--- config.mk ---
export PLATFORM = asap7
export DESIGN_NAME = contador_multicanal
export DESIGN_NICKNAME = d
export VERILOG_FILES = /design/src/rtl/contador_pkg.sv /design/src/rtl/antirrebote_sync.sv /design/src/rtl/contador_multicanal.sv
export SDC_FILE = /design/constraint.sdc
export NUM_CORES = 1
export LEC_CHECK = 0
export BUFFER_PORTS_ARGS = -buffer_cell BUFx2_ASAP7_75t_R
export CORE_MARGIN = 2.5
export CORE_UTILIZATION = 56
export CORNER = BC
export DETAILED_ROUTE_END_ITERATION = 10
export GPL_TIMING_DRIVEN = 0
export MAX_ROUTING_LAYER = M5
export PLACE_DENSITY = 0.83
export SLEW_MARGIN = 20
export SYNTH_ARGS = -nofsm -noshare
export SYNTH_HDL_FRONTEND = slang
export SYNTH_HIERARCHICAL = 1
export SYNTH_MINIMUM_KEEP_SIZE = 0
export SYNTH_SLANG_ARGS = --single-unit
--- constraint.sdc ---
# times in ps, capacitances in fF
create_clock -name clk -period 370 [get_ports clk]
set_input_delay 18.5 -clock clk [delete_from_list [all_inputs] [get_ports clk]]
set_output_delay 18.5 -clock clk [all_outputs]
set_load 3 [all_outputs]
--- src/rtl/contador_pkg.sv ---
// Shared types and helpers for the multi-channel object counter.
package contador_pkg;

  typedef enum logic {
    RUN  = 1'b0,
    FULL = 1'b1
  } batchState_e;

  function automatic int unsigned debCycles(input int unsigned clockFreq,
                                            input int unsigned debounceMs);
    return clockFreq / 1000 * debounceMs;
  endfunction

  function automatic int unsigned selWidth(input int unsigned nCh);
    return (nCh > 1) ? $clog2(nCh) : 1;
  endfunction

  function automatic longint unsigned satAdd(input longint unsigned a,
                                             input longint unsigned b,
                                             input longint unsigned maxVal);
    longint unsigned sum;
    sum = a + b;
    return (sum > maxVal) ? maxVal : sum;
  endfunction

endpackage

--- src/rtl/antirrebote_sync.sv ---
// Two-flop synchroniser, stability-time debouncer and one-cycle rise pulse
// for a single asynchronous level input.
module antirrebote_sync #(
  parameter int unsigned DEB_CYC = 4
) (
  input  logic clk,
  input  logic rst_n,
  input  logic raw_i,
  output logic clean_o,
  output logic rise_o
);

  localparam int unsigned CW = (DEB_CYC > 1) ? $clog2(DEB_CYC) : 1;
  localparam logic [CW-1:0] LAST = CW'(DEB_CYC - 1);

  logic sync1_q, sync2_q;
  logic clean_q, clean_d;
  logic cleanDly_q;
  logic [CW-1:0] stable_q, stable_d;

  // Any cycle where the synchronised level matches the clean level restarts the count
  always_comb begin
    stable_d = '0;
    clean_d  = clean_q;
    if (sync2_q != clean_q) begin
      if (stable_q == LAST) begin
        clean_d = sync2_q;
      end else begin
        stable_d = stable_q + CW'(1);
      end
    end
  end

  always_ff @(posedge clk) begin
    if (!rst_n) begin
      sync1_q    <= 1'b0;
      sync2_q    <= 1'b0;
      stable_q   <= '0;
      clean_q    <= 1'b0;
      cleanDly_q <= 1'b0;
    end else begin
      sync1_q    <= raw_i;
      sync2_q    <= sync1_q;
      stable_q   <= stable_d;
      clean_q    <= clean_d;
      cleanDly_q <= clean_q;
    end
  end

  assign clean_o = clean_q;
  assign rise_o  = clean_q & ~cleanDly_q;

endmodule

--- src/rtl/contador_multicanal.sv ---
// Multi-channel debounced object counter with batch stop FSM and LCD handshake.
// Optional PAUSE_EN adds a debounced pause_i toggle that holds the motor off.
module contador_multicanal
  import contador_pkg::*;
#(
  parameter  int unsigned CLOCK_FREQ  = 50_000_000,
  parameter  int unsigned N_CH        = 4,
  parameter  int unsigned CNT_W       = 8,
  parameter  int unsigned DEBOUNCE_MS = 10,
  parameter  int unsigned BATCH_SIZE  = 10,
  localparam int unsigned SEL_W       = selWidth(N_CH)
) (
  input  logic                   clk,
  input  logic                   rst_n,
  input  logic [N_CH-1:0]        sensor_i,
  input  logic                   clear_i,
  input  logic                   batch_ack_i,
`ifdef PAUSE_EN
  input  logic                   pause_i,
`endif
  input  logic [SEL_W-1:0]       disp_sel_i,
  input  logic                   disp_ready_i,
  output logic                   disp_valid_o,
  output logic [CNT_W-1:0]       disp_data_o,
  output logic [CNT_W+SEL_W-1:0] total_o,
  output logic                   batch_done_o,
  output logic                   motor_run_o,
  output logic [N_CH-1:0]        sensor_clean_o
);

  localparam int unsigned     DEB_CYC = debCycles(CLOCK_FREQ, DEBOUNCE_MS);
  localparam int unsigned     TW      = CNT_W + SEL_W;
  localparam logic [TW-1:0]   BATCH_LIM = TW'(BATCH_SIZE);
  localparam longint unsigned CNT_MAX = (64'd1 << CNT_W) - 64'd1;
  localparam longint unsigned TOT_MAX = (64'd1 << TW) - 64'd1;

  logic [N_CH-1:0]  clean, rise;
  logic [SEL_W:0]   eventCnt;
  logic [CNT_W-1:0] count_q [N_CH];
  logic [CNT_W-1:0] count_d [N_CH];
  logic [TW-1:0]    total_q, total_d;
  logic [TW-1:0]    batchCnt_q, batchCnt_d;
  batchState_e      state_q, state_d;
  logic             motorRun_q, motorRun_d;
  logic             batchDone_q, batchDone_d;
  logic             paused, pausedNext;
  logic [SEL_W-1:0] selEff, dataSel_q, dataSel_d, shadowSel_q, shadowSel_d;
  logic [CNT_W-1:0] liveData, dispData_q, dispData_d, shadowData_q, shadowData_d;
  logic             dispValid_q, dispValid_d;

  for (genvar g = 0; g < N_CH; g++) begin : gDeb
    antirrebote_sync #(.DEB_CYC(DEB_CYC)) uDeb (
      .clk     (clk),
      .rst_n   (rst_n),
      .raw_i   (sensor_i[g]),
      .clean_o (clean[g]),
      .rise_o  (rise[g])
    );
  end

`ifdef PAUSE_EN
  logic pauseRise, pause_q, pause_d;

  antirrebote_sync #(.DEB_CYC(DEB_CYC)) uPause (
    .clk     (clk),
    .rst_n   (rst_n),
    .raw_i   (pause_i),
    .clean_o (),
    .rise_o  (pauseRise)
  );

  always_comb begin
    pause_d = pause_q;
    if (clear_i) pause_d = 1'b0;
    else if (pauseRise) pause_d = ~pause_q;
  end

  always_ff @(posedge clk) begin
    if (!rst_n) pause_q <= 1'b0;
    else        pause_q <= pause_d;
  end

  assign paused     = pause_q;
  assign pausedNext = pause_d;
`else
  assign paused     = 1'b0;
  assign pausedNext = 1'b0;
`endif

  always_comb begin
    eventCnt = '0;
    for (int i = 0; i < N_CH; i++) eventCnt = eventCnt + (SEL_W+1)'(rise[i]);
  end

  // Batch counter clamps at the limit, so it stays frozen while the FSM catches up
  always_comb begin
    total_d    = total_q;
    batchCnt_d = batchCnt_q;
    for (int i = 0; i < N_CH; i++) count_d[i] = count_q[i];
    if (clear_i) begin
      total_d    = '0;
      batchCnt_d = '0;
      for (int i = 0; i < N_CH; i++) count_d[i] = '0;
    end else begin
      for (int i = 0; i < N_CH; i++)
        if (rise[i]) count_d[i] = CNT_W'(satAdd(64'(count_q[i]), 64'd1, CNT_MAX));
      total_d = TW'(satAdd(64'(total_q), 64'(eventCnt), TOT_MAX));
      if (!paused) begin
        if (state_q == RUN)
          batchCnt_d = TW'(satAdd(64'(batchCnt_q), 64'(eventCnt), 64'(BATCH_SIZE)));
        else if (batch_ack_i)
          batchCnt_d = '0;
      end
    end
  end

  always_comb begin
    state_d = state_q;
    if (clear_i) begin
      state_d = RUN;
    end else if (!paused) begin
      case (state_q)
        RUN:     if (batchCnt_q >= BATCH_LIM) state_d = FULL;
        FULL:    if (batch_ack_i) state_d = RUN;
        default: state_d = RUN;
      endcase
    end
  end

  always_comb begin
    motorRun_d  = (state_d == RUN) && !pausedNext;
    batchDone_d = (state_d == FULL);
  end

  assign selEff   = (32'(disp_sel_i) < N_CH) ? disp_sel_i : '0;
  assign liveData = count_q[selEff];

  // Data is frozen while offered but not accepted; otherwise it tracks the live count
  always_comb begin
    dispData_d   = dispData_q;
    dataSel_d    = dataSel_q;
    dispValid_d  = dispValid_q;
    shadowData_d = shadowData_q;
    shadowSel_d  = shadowSel_q;
    if (clear_i) begin
      dispData_d   = '0;
      dataSel_d    = selEff;
      dispValid_d  = 1'b0;
      shadowData_d = '0;
      shadowSel_d  = selEff;
    end else begin
      if (dispValid_q && disp_ready_i) begin
        shadowData_d = dispData_q;
        shadowSel_d  = dataSel_q;
      end
      if (!(dispValid_q && !disp_ready_i)) begin
        dispData_d  = liveData;
        dataSel_d   = selEff;
        dispValid_d = (liveData != shadowData_d) || (selEff != shadowSel_d);
      end
    end
  end

  always_ff @(posedge clk) begin
    if (!rst_n) begin
      state_q      <= RUN;
      motorRun_q   <= 1'b0;
      batchDone_q  <= 1'b0;
      total_q      <= '0;
      batchCnt_q   <= '0;
      for (int i = 0; i < N_CH; i++) count_q[i] <= '0;
      dispData_q   <= '0;
      dataSel_q    <= '0;
      dispValid_q  <= 1'b0;
      shadowData_q <= '0;
      shadowSel_q  <= '0;
    end else begin
      state_q      <= state_d;
      motorRun_q   <= motorRun_d;
      batchDone_q  <= batchDone_d;
      total_q      <= total_d;
      batchCnt_q   <= batchCnt_d;
      for (int i = 0; i < N_CH; i++) count_q[i] <= count_d[i];
      dispData_q   <= dispData_d;
      dataSel_q    <= dataSel_d;
      dispValid_q  <= dispValid_d;
      shadowData_q <= shadowData_d;
      shadowSel_q  <= shadowSel_d;
    end
  end

  assign disp_valid_o   = dispValid_q;
  assign disp_data_o    = dispData_q;
  assign total_o        = total_q;
  assign batch_done_o   = batchDone_q;
  assign motor_run_o    = motorRun_q;
  assign sensor_clean_o = clean;

endmodule

==> results of run 1 <==
## Yosys cell counts (30+ instances only)
master	n	area, um2
DFFHQNx1	161	46.95
XOR2x2	30	4.811
AND3x1	57	4.986
OA21x2	35	3.572
OAI21x1	34	3.966
NOR2x1	30	2.624
OA211x2	46	5.365
OR4x1	36	3.674
OR3x1	55	4.811
AND2x2	59	5.161
AO21x1	34	2.974
INVx1	105	4.593
NAND2x1	61	5.336
## power by group
group	switching [mW]	internal (mW)	total, mW
Clock	0.267	0.379	0.646
Sequential	0.00376	0.662	0.666
Combinational	0.0315	0.0338	0.0653
## logic make-up (layout without fill, tap and decap cells)
family	Yosys count	after routing
simple gates	345	345
compound gates	176	176
flops	161	161
buf+inv	138	231
xor+xnor	54	54
fa+ha+maj	4	4
## worst reg2reg max path, stage delays in order (launching register included)
cell and delay (ps):
DFFHQNx1 42, INVx2 13, AND2x4 18, FAx1 43
INVx1 20, AND2x4 18, FAx1 37, BUFx3 23
OR3x1 23, AOI21x1 14, OA21x2 22, OA211x2 22
OA211x2 20, OA21x2 16
## per-stage QoR
| step | power [mW] | setup WS [ps] |
|---|---|---|
| 4_1_cts | 1.382 | 8.463 |
| 3_5_place_dp | 0.7463 | -83.54 |
| 5_1_grt | 1.406 | 16.95 |
| 6_report | 1.377 | 28.81 |
| 3_3_place_gp | 0.7460 | -81.33 |
| 2_1_floorplan | 0.7347 | -50.26 |
## routing by layer
layer | share of wire | track usage | vias up | wire, um
M7 | 0 | - | - | 0
M6 | 0 | - | 0 | 0
M5 | 0.022 | 0.01627 | 0 | 41
M4 | 0.063 | 0.01332 | 40 | 118
M3 | 0.49 | 0.1188 | 318 | 915
M2 | 0.42 | 0.1421 | 4099 | 790
M1 | - | - | 3147 | -
## timing repair
| item | 4_1_cts | 5_1_grt |
|---|---|---|
| setup buffers | 2 | 1 |
| hold buffers | 21 | 4 |
| pin swaps | 2 | 1 |
| endpoints found under the setup margin | 4 | 2 |
| endpoints found under the hold margin | 23 | 4 |
| cloned | 0 | 0 |
## area by class of cell
class | instances | share of cell area
multi-input combinational | 579 | 0.4785
sequential | 161 | 0.3616
inverter | 108 | 0.03706
tap | 104 | 0.02336
clock buffer | 24 | 0.03739
clock inverter | 8 | 0.007299
buffer | 30 | 0.02021
timing repair buffer | 61 | 0.03459
## registers in the layout (all words and copies together) (netlist names)
| register | flops |
|---|---|
| total_o | 10 |
| gDeb.uDeb/cleanDly_q | 4 |
| disp_data_o | 8 |
| gDeb.uDeb/sync2_q | 4 |
| gDeb.uDeb/clean_o | 4 |
| shadowData_q | 8 |
| gDeb.uDeb/stable_q | 76 |
| count_q | 32 |
| batch_done_o | 1 |
| batchCnt_q | 4 |
| shadowSel_q | 2 |
| disp_valid_o | 1 |
| gDeb.uDeb/sync1_q | 4 |
| motor_run_o | 1 |
| dataSel_q | 2 |
## worst paths after layout
| check | depth (start not counted) | end | startpoint |
|---|---|---|---|
| worst max-delay path | 13 | batchCnt_q[0] | gDeb[3].uDeb/clean_o |
| worst min-delay path | 3 | dataSel_q[0] | disp_sel_i[0] |
| worst max register to register | 13 | batchCnt_q[0] | gDeb[3].uDeb/clean_o |
| worst min register to register | 1 | count_q[0][7] | count_q[0][7] |
## placed cells by master (no fill, tap or decap), types with 30 or more instances in the layout
cell	netlist	final
DFFHQNx1	161	161
AND3x1	57	57
XOR2x2	30	30
AND2x2	59	55
BUFx2	20	80
NOR2x1	30	30
OA21x2	35	35
OA211x2	46	46
OR3x1	55	55
AO21x1	34	34
INVx1	105	102
OAI21x1	34	34
NAND2x1	61	61
OR4x1	36	36
==> results.sh, run 1 <==
export IMPL_placedCellCount=1015
export IMPL_grt_usage=0.07809
export IMPL_synth_ff_type="DFFHQNx1"
export IMPL_async_flop_share=0
export IMPL_path_buf_inv=3
export IMPL_cts_root_buf="BUFx4"
export IMPL_max_freq_mhz=2931
export IMPL_path_cells="INVx2 -> AND2x4 -> FAx1 -> INVx1 -> AND2x4 -> FAx1 -> BUFx3 -> OR3x1 -> AOI21x1 -> OA21x2 -> OA211x2 -> OA211x2 -> OA21x2"
export IMPL_status="complete, no violations"
export IMPL_cts_inserted_buffers=17
export IMPL_grt_pass1_wl_um=3150
export IMPL_synth_adder_area_share=0.006397
export IMPL_diodes=0
export IMPL_routabilityCongestion=0.5951
export IMPL_end_kind="flop"
export IMPL_synth_compound_area_share=0.1762
export IMPL_power_density_mw_per_mm2=10600
export IMPL_clock_skew_ps=5.353
export IMPL_clkTransAtPathRegs_ps=12
export IMPL_wirelength_um=1866
export IMPL_die_w_um=19.41
export IMPL_hp_class="in2reg"
export IMPL_grt_overflow_total=0
export IMPL_firstDrtPassIters=4
export IMPL_start_kind="flop"
export IMPL_synth_xor_area_share=0.07451
export IMPL_drtIter0Drc=171
export IMPL_cp_data_arrival_time_ps=395
export IMPL_rsz0062_at_grt="false"
export IMPL_seq_area_frac_synth=0.4039
export IMPL_final_hold_violation_count=0
export IMPL_nFillCells=990
export IMPL_grt_pass1_vias=6981
export IMPL_fin_crit_sh=0.9221
export IMPL_fin_nets=972
export IMPL_pin_count=36
export IMPL_max_cap_violations=0
export IMPL_tritoncts="built"
export IMPL_vdd_ir_drop_worst_mv=3.973
export IMPL_place_hpwl_um=1358
export IMPL_seqCellArea_um2=46.95
export IMPL_syn_area_um2=116.2
export IMPL_cts_resized=0
export IMPL_layout_drive_gt1_share=0.3666
export IMPL_drc=0
export IMPL_ant_nets=0
export IMPL_synth_simple_gate_area_frac=0.2753
export IMPL_syn_nets=892
export IMPL_grt_max_degree=28
export IMPL_final_setup_viol_count=0
export IMPL_coreArea_um2=201.7
export IMPL_slowest_stage="DFFHQNx1"
export IMPL_clk_latency_ps=63
export IMPL_setup_tns_ps=0
export IMPL_critPathTopFamily="compound AO/OA/AOI/OAI gates"
export IMPL_slew_viol_final=0
export IMPL_io_buffer_count=33
export IMPL_place_area_um2=121.9
export IMPL_slowest_delay_ps=42
export IMPL_htree_levels=4
export IMPL_p_leak_nw=84.54
export IMPL_final_util=0.6438
export IMPL_min_period_ps=341.2
export IMPL_cp_required_ps=424
export IMPL_ys_types=31
export IMPL_wire_per_inst_um=1.736
export IMPL_rrSetupSlack_ps=29
export IMPL_critPathMaxFanout=5
export IMPL_initial_core_util=0.5763
export IMPL_avgSynthCellArea_um2=0.1324
export IMPL_synth_comb_area_leader="simple AND/OR/NAND/NOR gates"
export IMPL_cts_sinks=161
export IMPL_design_area_um2=129.8
export IMPL_fin_cells=1075
export IMPL_ctsLongestPathBuffers=2
export IMPL_dieArea_um2=376.6
export IMPL_multiInputGateArea_um2=62.13
export IMPL_holdWs_ps=3.057
export IMPL_worstMarginPinSlew_ps=81.18
export IMPL_area_growth_synth_to_final_pct=11.70
export IMPL_row_count=52
export IMPL_yosys_register_bits=161
export IMPL_drt_vias_per_instance=7.073
export IMPL_chipHeight_um=19.41
export IMPL_yosys_warnings=36
export IMPL_slew_headroom=0.7463
export IMPL_crit_type="reg2reg"
export IMPL_vias=7604
export IMPL_synthCells=878
(Power assumes the default switching activity.)
==> run 2: changes to the inputs <==
Settings changed: REMOVE_ABC_BUFFERS set to 1.
==> run 2 against run 1 <==
  * Total power is 5.1% higher
  * Critical path depth is the same
  * Flip-flop and latch count unchanged
  * First-iteration DRC count fell by 19%
  * Clock skew is 1.3 ps lower
  * Hold slack improved by 0.13 ps
==> results.sh, run 2 (same netlist as run 1, synthesis figures left out) <==
export IMPL_status="complete, no violations"
export IMPL_htree_levels=4
export IMPL_pre_cts_ws_ps=-96.73
export IMPL_fin_crit_sh=0.9594
export IMPL_max_freq_mhz=2817
export IMPL_seqPwrFrac=0.460
export IMPL_p_leak_nw=81.98
export IMPL_grt_usage=0.07442
export IMPL_place_hpwl_um=1239
export IMPL_placedCellCount=987
export IMPL_clk_latency_ps=63
export IMPL_cp_data_arrival_time_ps=408
export IMPL_rsz0062_at_grt="false"
export IMPL_drtIter0Drc=139
export IMPL_crit_path_end="batchCnt_q[0]"
export IMPL_chipHeight_um=19.41
export IMPL_grt_pass1_wl_um=3018
export IMPL_seqCellArea_um2=46.95
export IMPL_area_growth_synth_to_final_pct=9.571
export IMPL_initial_core_util=0.5763
export IMPL_wire_per_inst_um=1.703
export IMPL_power_switching_mw=0.2860
export IMPL_cts_sinks=161
export IMPL_setup_tns_ps=0
export IMPL_crit_type="reg2reg"
export IMPL_pin_count=36
export IMPL_hp_class="in2reg"
export IMPL_critical_path_startpoint="gDeb[1].uDeb/clean_o"
export IMPL_vdd_ir_drop_worst_mv=3.965
export IMPL_nFillCells=985
export IMPL_dieArea_um2=376.6
export IMPL_rrSetupSlack_ps=15
export IMPL_final_cell_mix="DFFHQNx1, INVx1, NAND2x1"
export IMPL_grt_pass1_vias=6835
export IMPL_vias=7409
export IMPL_final_setup_viol_count=0
export IMPL_firstDrtPassIters=4
export IMPL_p_comb_frac=0.041
export IMPL_slew_viol_final=0
export IMPL_setup_ws_ps=15.03
export IMPL_layout_commonest_cell="DFFHQNx1"
export IMPL_r2r_start="gDeb[1].uDeb/clean_o"
export IMPL_io_buffer_count=35
export IMPL_tritoncts="built"
export IMPL_clock_skew_ps=4.098
export IMPL_fin_nets=940
export IMPL_row_count=52
export IMPL_min_period_ps=355.0
export IMPL_die_w_um=19.41
export IMPL_r2r_cells=13
export IMPL_critPathMaxFanout=5
export IMPL_fin_cells=1043
export IMPL_power_density_mw_per_mm2=11360
export IMPL_cts_inserted_buffers=17
export IMPL_routabilityCongestion=0.5722
export IMPL_diodes=0
export IMPL_max_cap_violations=0
export IMPL_slew_headroom=0.5830
export IMPL_worstMarginPinSlew_ps=133.4
export IMPL_clkTransAtPathRegs_ps=12
export IMPL_drc=0
export IMPL_clock_power_share=0.498
export IMPL_drt_vias_per_instance=7.104
export IMPL_coreArea_um2=201.7
export IMPL_regMostFlops="gDeb.uDeb/stable_q"
export IMPL_layout_drive_gt1_share=0.3419
export IMPL_ctsLongestPathBuffers=2
export IMPL_p_sw_frac=0.1977
export IMPL_largest_reg_flops=76
export IMPL_multiInputGateArea_um2=61.89
export IMPL_rr_endpoint="batchCnt_q[0]"
export IMPL_p_int_mw=1.160
export IMPL_end_kind="flop"
export IMPL_cts_root_buf="BUFx4"
export IMPL_cp_required_ps=423
export IMPL_start_kind="flop"
export IMPL_final_hold_violation_count=0
export IMPL_cts_resized=0
export IMPL_ant_nets=0
export IMPL_grt_overflow_total=0
export IMPL_wirelength_um=1776
export IMPL_grt_max_degree=58
run 2: cell types whose count changed in the layout (fill, tap and decap cells not counted), moves of 2 or more:
cell	delta
BUFx6f	-5
BUFx3	-5
AND2x2	+4
INVx5	-4
AND2x4	-4
BUFx2	-21
INVx1	+3
INVx2	-3
BUFx24	+2
run 2: routing by layer:
layer  track usage  up-vias  wire length (um)
M1               -     3083                 -
M5         0.01367        0                31
M3          0.1125      263               866
M4         0.01576       33               100
M6               -        0                 0
M2          0.1351     4030               778
M7               -        -                 0
run 2: final cells by class:
class,count,area share
clock inverters,3,0.001717
repair buffers,59,0.03412
inverters,108,0.03744
clock buffers,29,0.04831
well taps,104,0.02381
multi-input cells,579,0.4860
flip-flops and latches,161,0.3686
run 2: worst min path at each step:
stage          cells past startpoint  slack, ps              endpoint    startpoint
2_1_floorplan                      1         19           motor_run_o         rst_n
3_3_place_gp                       2         32  gDeb[2].uDeb/sync1_q   sensor_i[2]
3_5_place_dp                       2         32  gDeb[0].uDeb/sync1_q   sensor_i[0]
4_1_cts                            4        0.3       shadowData_q[0]  disp_ready_i
5_1_grt                            4       0.07       shadowData_q[0]  disp_ready_i
6_report                           5          3  gDeb[1].uDeb/sync1_q   sensor_i[1]
run 2: stage by stage:
| stage | hold WS (ps) | util | total power [mW] | cell area [um2] |
|---|---|---|---|---|
| 3_5_place_dp | 32.42 | 0.5910 | 0.7417 | 119.2 |
| 4_1_cts | 0.2635 | 0.6315 | 1.453 | 127.4 |
| 5_1_grt | 0.06545 | 0.6315 | 1.477 | 127.4 |
| 6_report | 3.188 | 0.6315 | 1.447 | 127.4 |
| 2_1_floorplan | 18.73 | - | 0.7271 | 113.6 |
| 3_3_place_gp | 32.40 | 0.5910 | 0.7415 | 119.2 |
run 2: worst max-delay path, cell delays in order (launching register included):
cell      delay (ps)
DFFHQNx1          40
INVx1             15
AND2x2            23
FAx1              47
INVx1             18
AND2x2            23
FAx1              40
BUFx3             23
OR3x1             24
AOI21x1           15
OA21x2            22
OA211x2           21
OA211x2           19
OA21x2            15
run 2: timing repair:
item,4_1_cts,5_1_grt
endpoints found under the hold margin,15,0
hold buffers,21,0
setup endpoints to repair,4,0
setup buffers,3,0
run 2: power groups by stage:
stage                     sequential (mW)  clock (mW)  combinational (mW)
after floorplan                     0.686           0              0.0408
after global placement              0.687           0              0.0549
after detailed placement            0.687           0              0.0551
after CTS                           0.666       0.726              0.0601
after global routing                0.666       0.749              0.0629
final                               0.666       0.721              0.0599
==> run 3: changes to the inputs <==
Settings changed: CORE_UTILIZATION 56 to 45, PLACE_DENSITY 0.83 to 0.71.
==> run 3 against run 2 <==
  * Register-to-register slack is essentially flat
  * First-iteration DRC count grew 7.2%
  * Clock power grew 9.4%
  * Worst setup slack lost 0.48 ps
==> results.sh, run 3 (same netlist as run 1, synthesis figures left out) <==
export IMPL_diodes=0
export IMPL_path_cells="INVx1 -> AND2x2 -> FAx1 -> INVx1 -> AND2x2 -> FAx1 -> BUFx3 -> OR3x1 -> AOI21x1 -> OA21x2 -> OA211x2 -> OA211x2 -> OA21x2"
export IMPL_min_period_ps=355.4
export IMPL_area_growth_synth_to_final_pct=11.03
export IMPL_critPathTopFamily="compound AO/OA/AOI/OAI gates"
export IMPL_tritoncts="built"
export IMPL_cp_data_arrival_time_ps=409
export IMPL_largest_reg_flops=76
export IMPL_regMostFlops="gDeb.uDeb/stable_q"
export IMPL_wire_per_inst_um=1.717
export IMPL_chipHeight_um=21.07
export IMPL_total_power_mw=1.516
export IMPL_io_buffer_count=35
export IMPL_max_freq_mhz=2813
export IMPL_grt_pass1_wl_um=3063
export IMPL_pin_count=36
export IMPL_slew_viol_final=0
export IMPL_drc=0
export IMPL_critical_path_startpoint="gDeb[0].uDeb/clean_o"
export IMPL_end_kind="flop"
export IMPL_path_buf_inv=3
export IMPL_holdPathStages=6
export IMPL_row_count=58
export IMPL_holdWs_ps=8.474
export IMPL_crit_path_end="batchCnt_q[0]"
export IMPL_ctsLongestPathBuffers=2
export IMPL_cts_root_buf="BUFx4"
export IMPL_place_hpwl_um=1272
export IMPL_cp_required_ps=424
export IMPL_p_comb_frac=0.041
export IMPL_cp_depth=13
export IMPL_p_sw_frac=0.2104
export IMPL_rsz0062_at_grt="false"
export IMPL_clkTransAtPathRegs_ps=14
export IMPL_max_cap_violations=0
export IMPL_slowest_stage="FAx1"
export IMPL_rr_endpoint="batchCnt_q[0]"
export IMPL_grt_pass1_vias=6825
export IMPL_power_density_mw_per_mm2=11750
export IMPL_clk_latency_ps=66
export IMPL_vdd_ir_drop_worst_mv=6.711
export IMPL_final_setup_viol_count=0
export IMPL_drtIter0Drc=149
export IMPL_cts_sinks=161
export IMPL_cts_inserted_buffers=17
export IMPL_drt_vias_per_instance=6.891
export IMPL_grt_overflow_total=0
export IMPL_routabilityCongestion=0.5564
export IMPL_critPathMaxFanout=5
export IMPL_clock_power_share=0.521
export IMPL_dieArea_um2=444.0
export IMPL_layout_commonest_cell="DFFHQNx1"
export IMPL_grt_max_degree=58
export IMPL_final_hold_violation_count=0
export IMPL_crit_type="reg2reg"
export IMPL_ant_nets=0
export IMPL_p_int_mw=1.197
export IMPL_htree_levels=4
export IMPL_worstMarginPinSlew_ps=142.4
export IMPL_rrSetupSlack_ps=15
export IMPL_cts_resized=0
export IMPL_start_kind="flop"
export IMPL_r2r_cells=13
export IMPL_clock_skew_ps=7.306
export IMPL_r2r_start="gDeb[0].uDeb/clean_o"
export IMPL_die_w_um=21.07
export IMPL_hp_class="in2reg"
export IMPL_coreArea_um2=250.3
export IMPL_initial_core_util=0.4644
export IMPL_firstDrtPassIters=3
export IMPL_fin_nets=947
export IMPL_layout_drive_gt1_share=0.3467
export IMPL_fin_crit_sh=0.9607
export IMPL_wirelength_um=1823
export IMPL_p_leak_nw=83.04
export IMPL_status="complete, no violations"
export IMPL_grt_usage=0.06637
export IMPL_nFillCells=1268
export IMPL_power_switching_mw=0.3190
export IMPL_seqPwrFrac=0.439
export IMPL_vias=7318
export IMPL_final_cell_mix="DFFHQNx1, INVx1, BUFx2"
export IMPL_slew_headroom=0.5549
export IMPL_slowest_delay_ps=44
run 3: cell count changes in the layout (fill, tap and decap cells not counted):
| cell | delta |
|---|---|
| INVx5 | +2 |
| INVx6 | +3 |
| BUFx12 | +1 |
| BUFx2 | +4 |
| BUFx4f | -3 |
| CKINVDCx5p33 | +1 |
| INVx3 | -2 |
| BUFx24 | +1 |
run 3: layout make-up:
type	instances	area (um2)	share of cell area
timing repair buffer	66	4.855	0.03762
clock buffer	25	6.255	0.04847
inverter	108	4.768	0.03694
clock inverter	7	0.9477	0.007344
multi-input combinational	579	61.89	0.4796
tap	116	3.383	0.02621
sequential	161	46.95	0.3638
run 3: timing repair:
| action | in CTS | in global routing |
|---|---|---|
| endpoints found under the setup margin | 4 | 1 |
| hold buffers | 25 | 3 |
| pin swaps | 2 | 1 |
| endpoints found under the hold margin | 17 | 3 |
| setup buffers | 3 | 0 |
run 3: how the worst min path moves through the flow:
stage                      startpoint                    to
after detailed placement  sensor_i[0]  gDeb[0].uDeb/sync1_q
final                     batch_ack_i         batchCnt_q[2]
after floorplan                 rst_n           motor_run_o
after CTS                 sensor_i[1]  gDeb[1].uDeb/sync1_q
after global placement    sensor_i[1]  gDeb[1].uDeb/sync1_q
after global routing      batch_ack_i         batchCnt_q[2]
run 3: worst register-to-register path, stage delays in order (launching register included):
cell      delay (ps)
DFFHQNx1          39
INVx1             16
AND2x2            25
FAx1              45
INVx1             18
AND2x2            23
FAx1              39
BUFx3             23
OR3x1             23
AOI21x1           14
OA21x2            22
OA211x2           22
OA211x2           19
OA21x2            15
run 3: metal layers:
| layer | share of wire | track usage | wire length (um) | vias up |
|---|---|---|---|---|
| M7 | 0 | - | 0 | - |
| M6 | 0 | - | 0 | 0 |
| M5 | 0.015 | 0.01248 | 28 | 0 |
| M4 | 0.055 | 0.01447 | 100 | 33 |
| M3 | 0.47 | 0.09684 | 859 | 200 |
| M2 | 0.46 | 0.1243 | 834 | 3988 |
| M1 | - | - | - | 3097 |
run 3: stage by stage:
stage	TNS, ps	setup slack (ps)	area (um2)	utilization	cells
2_1_floorplan	-173.0	-63.65	113.6	-	848
3_3_place_gp	-305.1	-98.12	119.5	0.4776	999
3_5_place_dp	-306.6	-99.00	119.5	0.4776	999
4_1_cts	0	16.43	128.8	0.5147	1059
5_1_grt	0	1.132	129.0	0.5156	1062
6_report	0	14.55	129.0	0.5156	1062
run 3: power groups by stage:
stage	Sequential, mW	Combinational, mW	Clock (mW)
6_report	0.665	0.0618	0.789
5_1_grt	0.665	0.0653	0.814
4_1_cts	0.666	0.0618	0.795
3_5_place_dp	0.687	0.0555	0
3_3_place_gp	0.687	0.0552	0
2_1_floorplan	0.686	0.0408	0
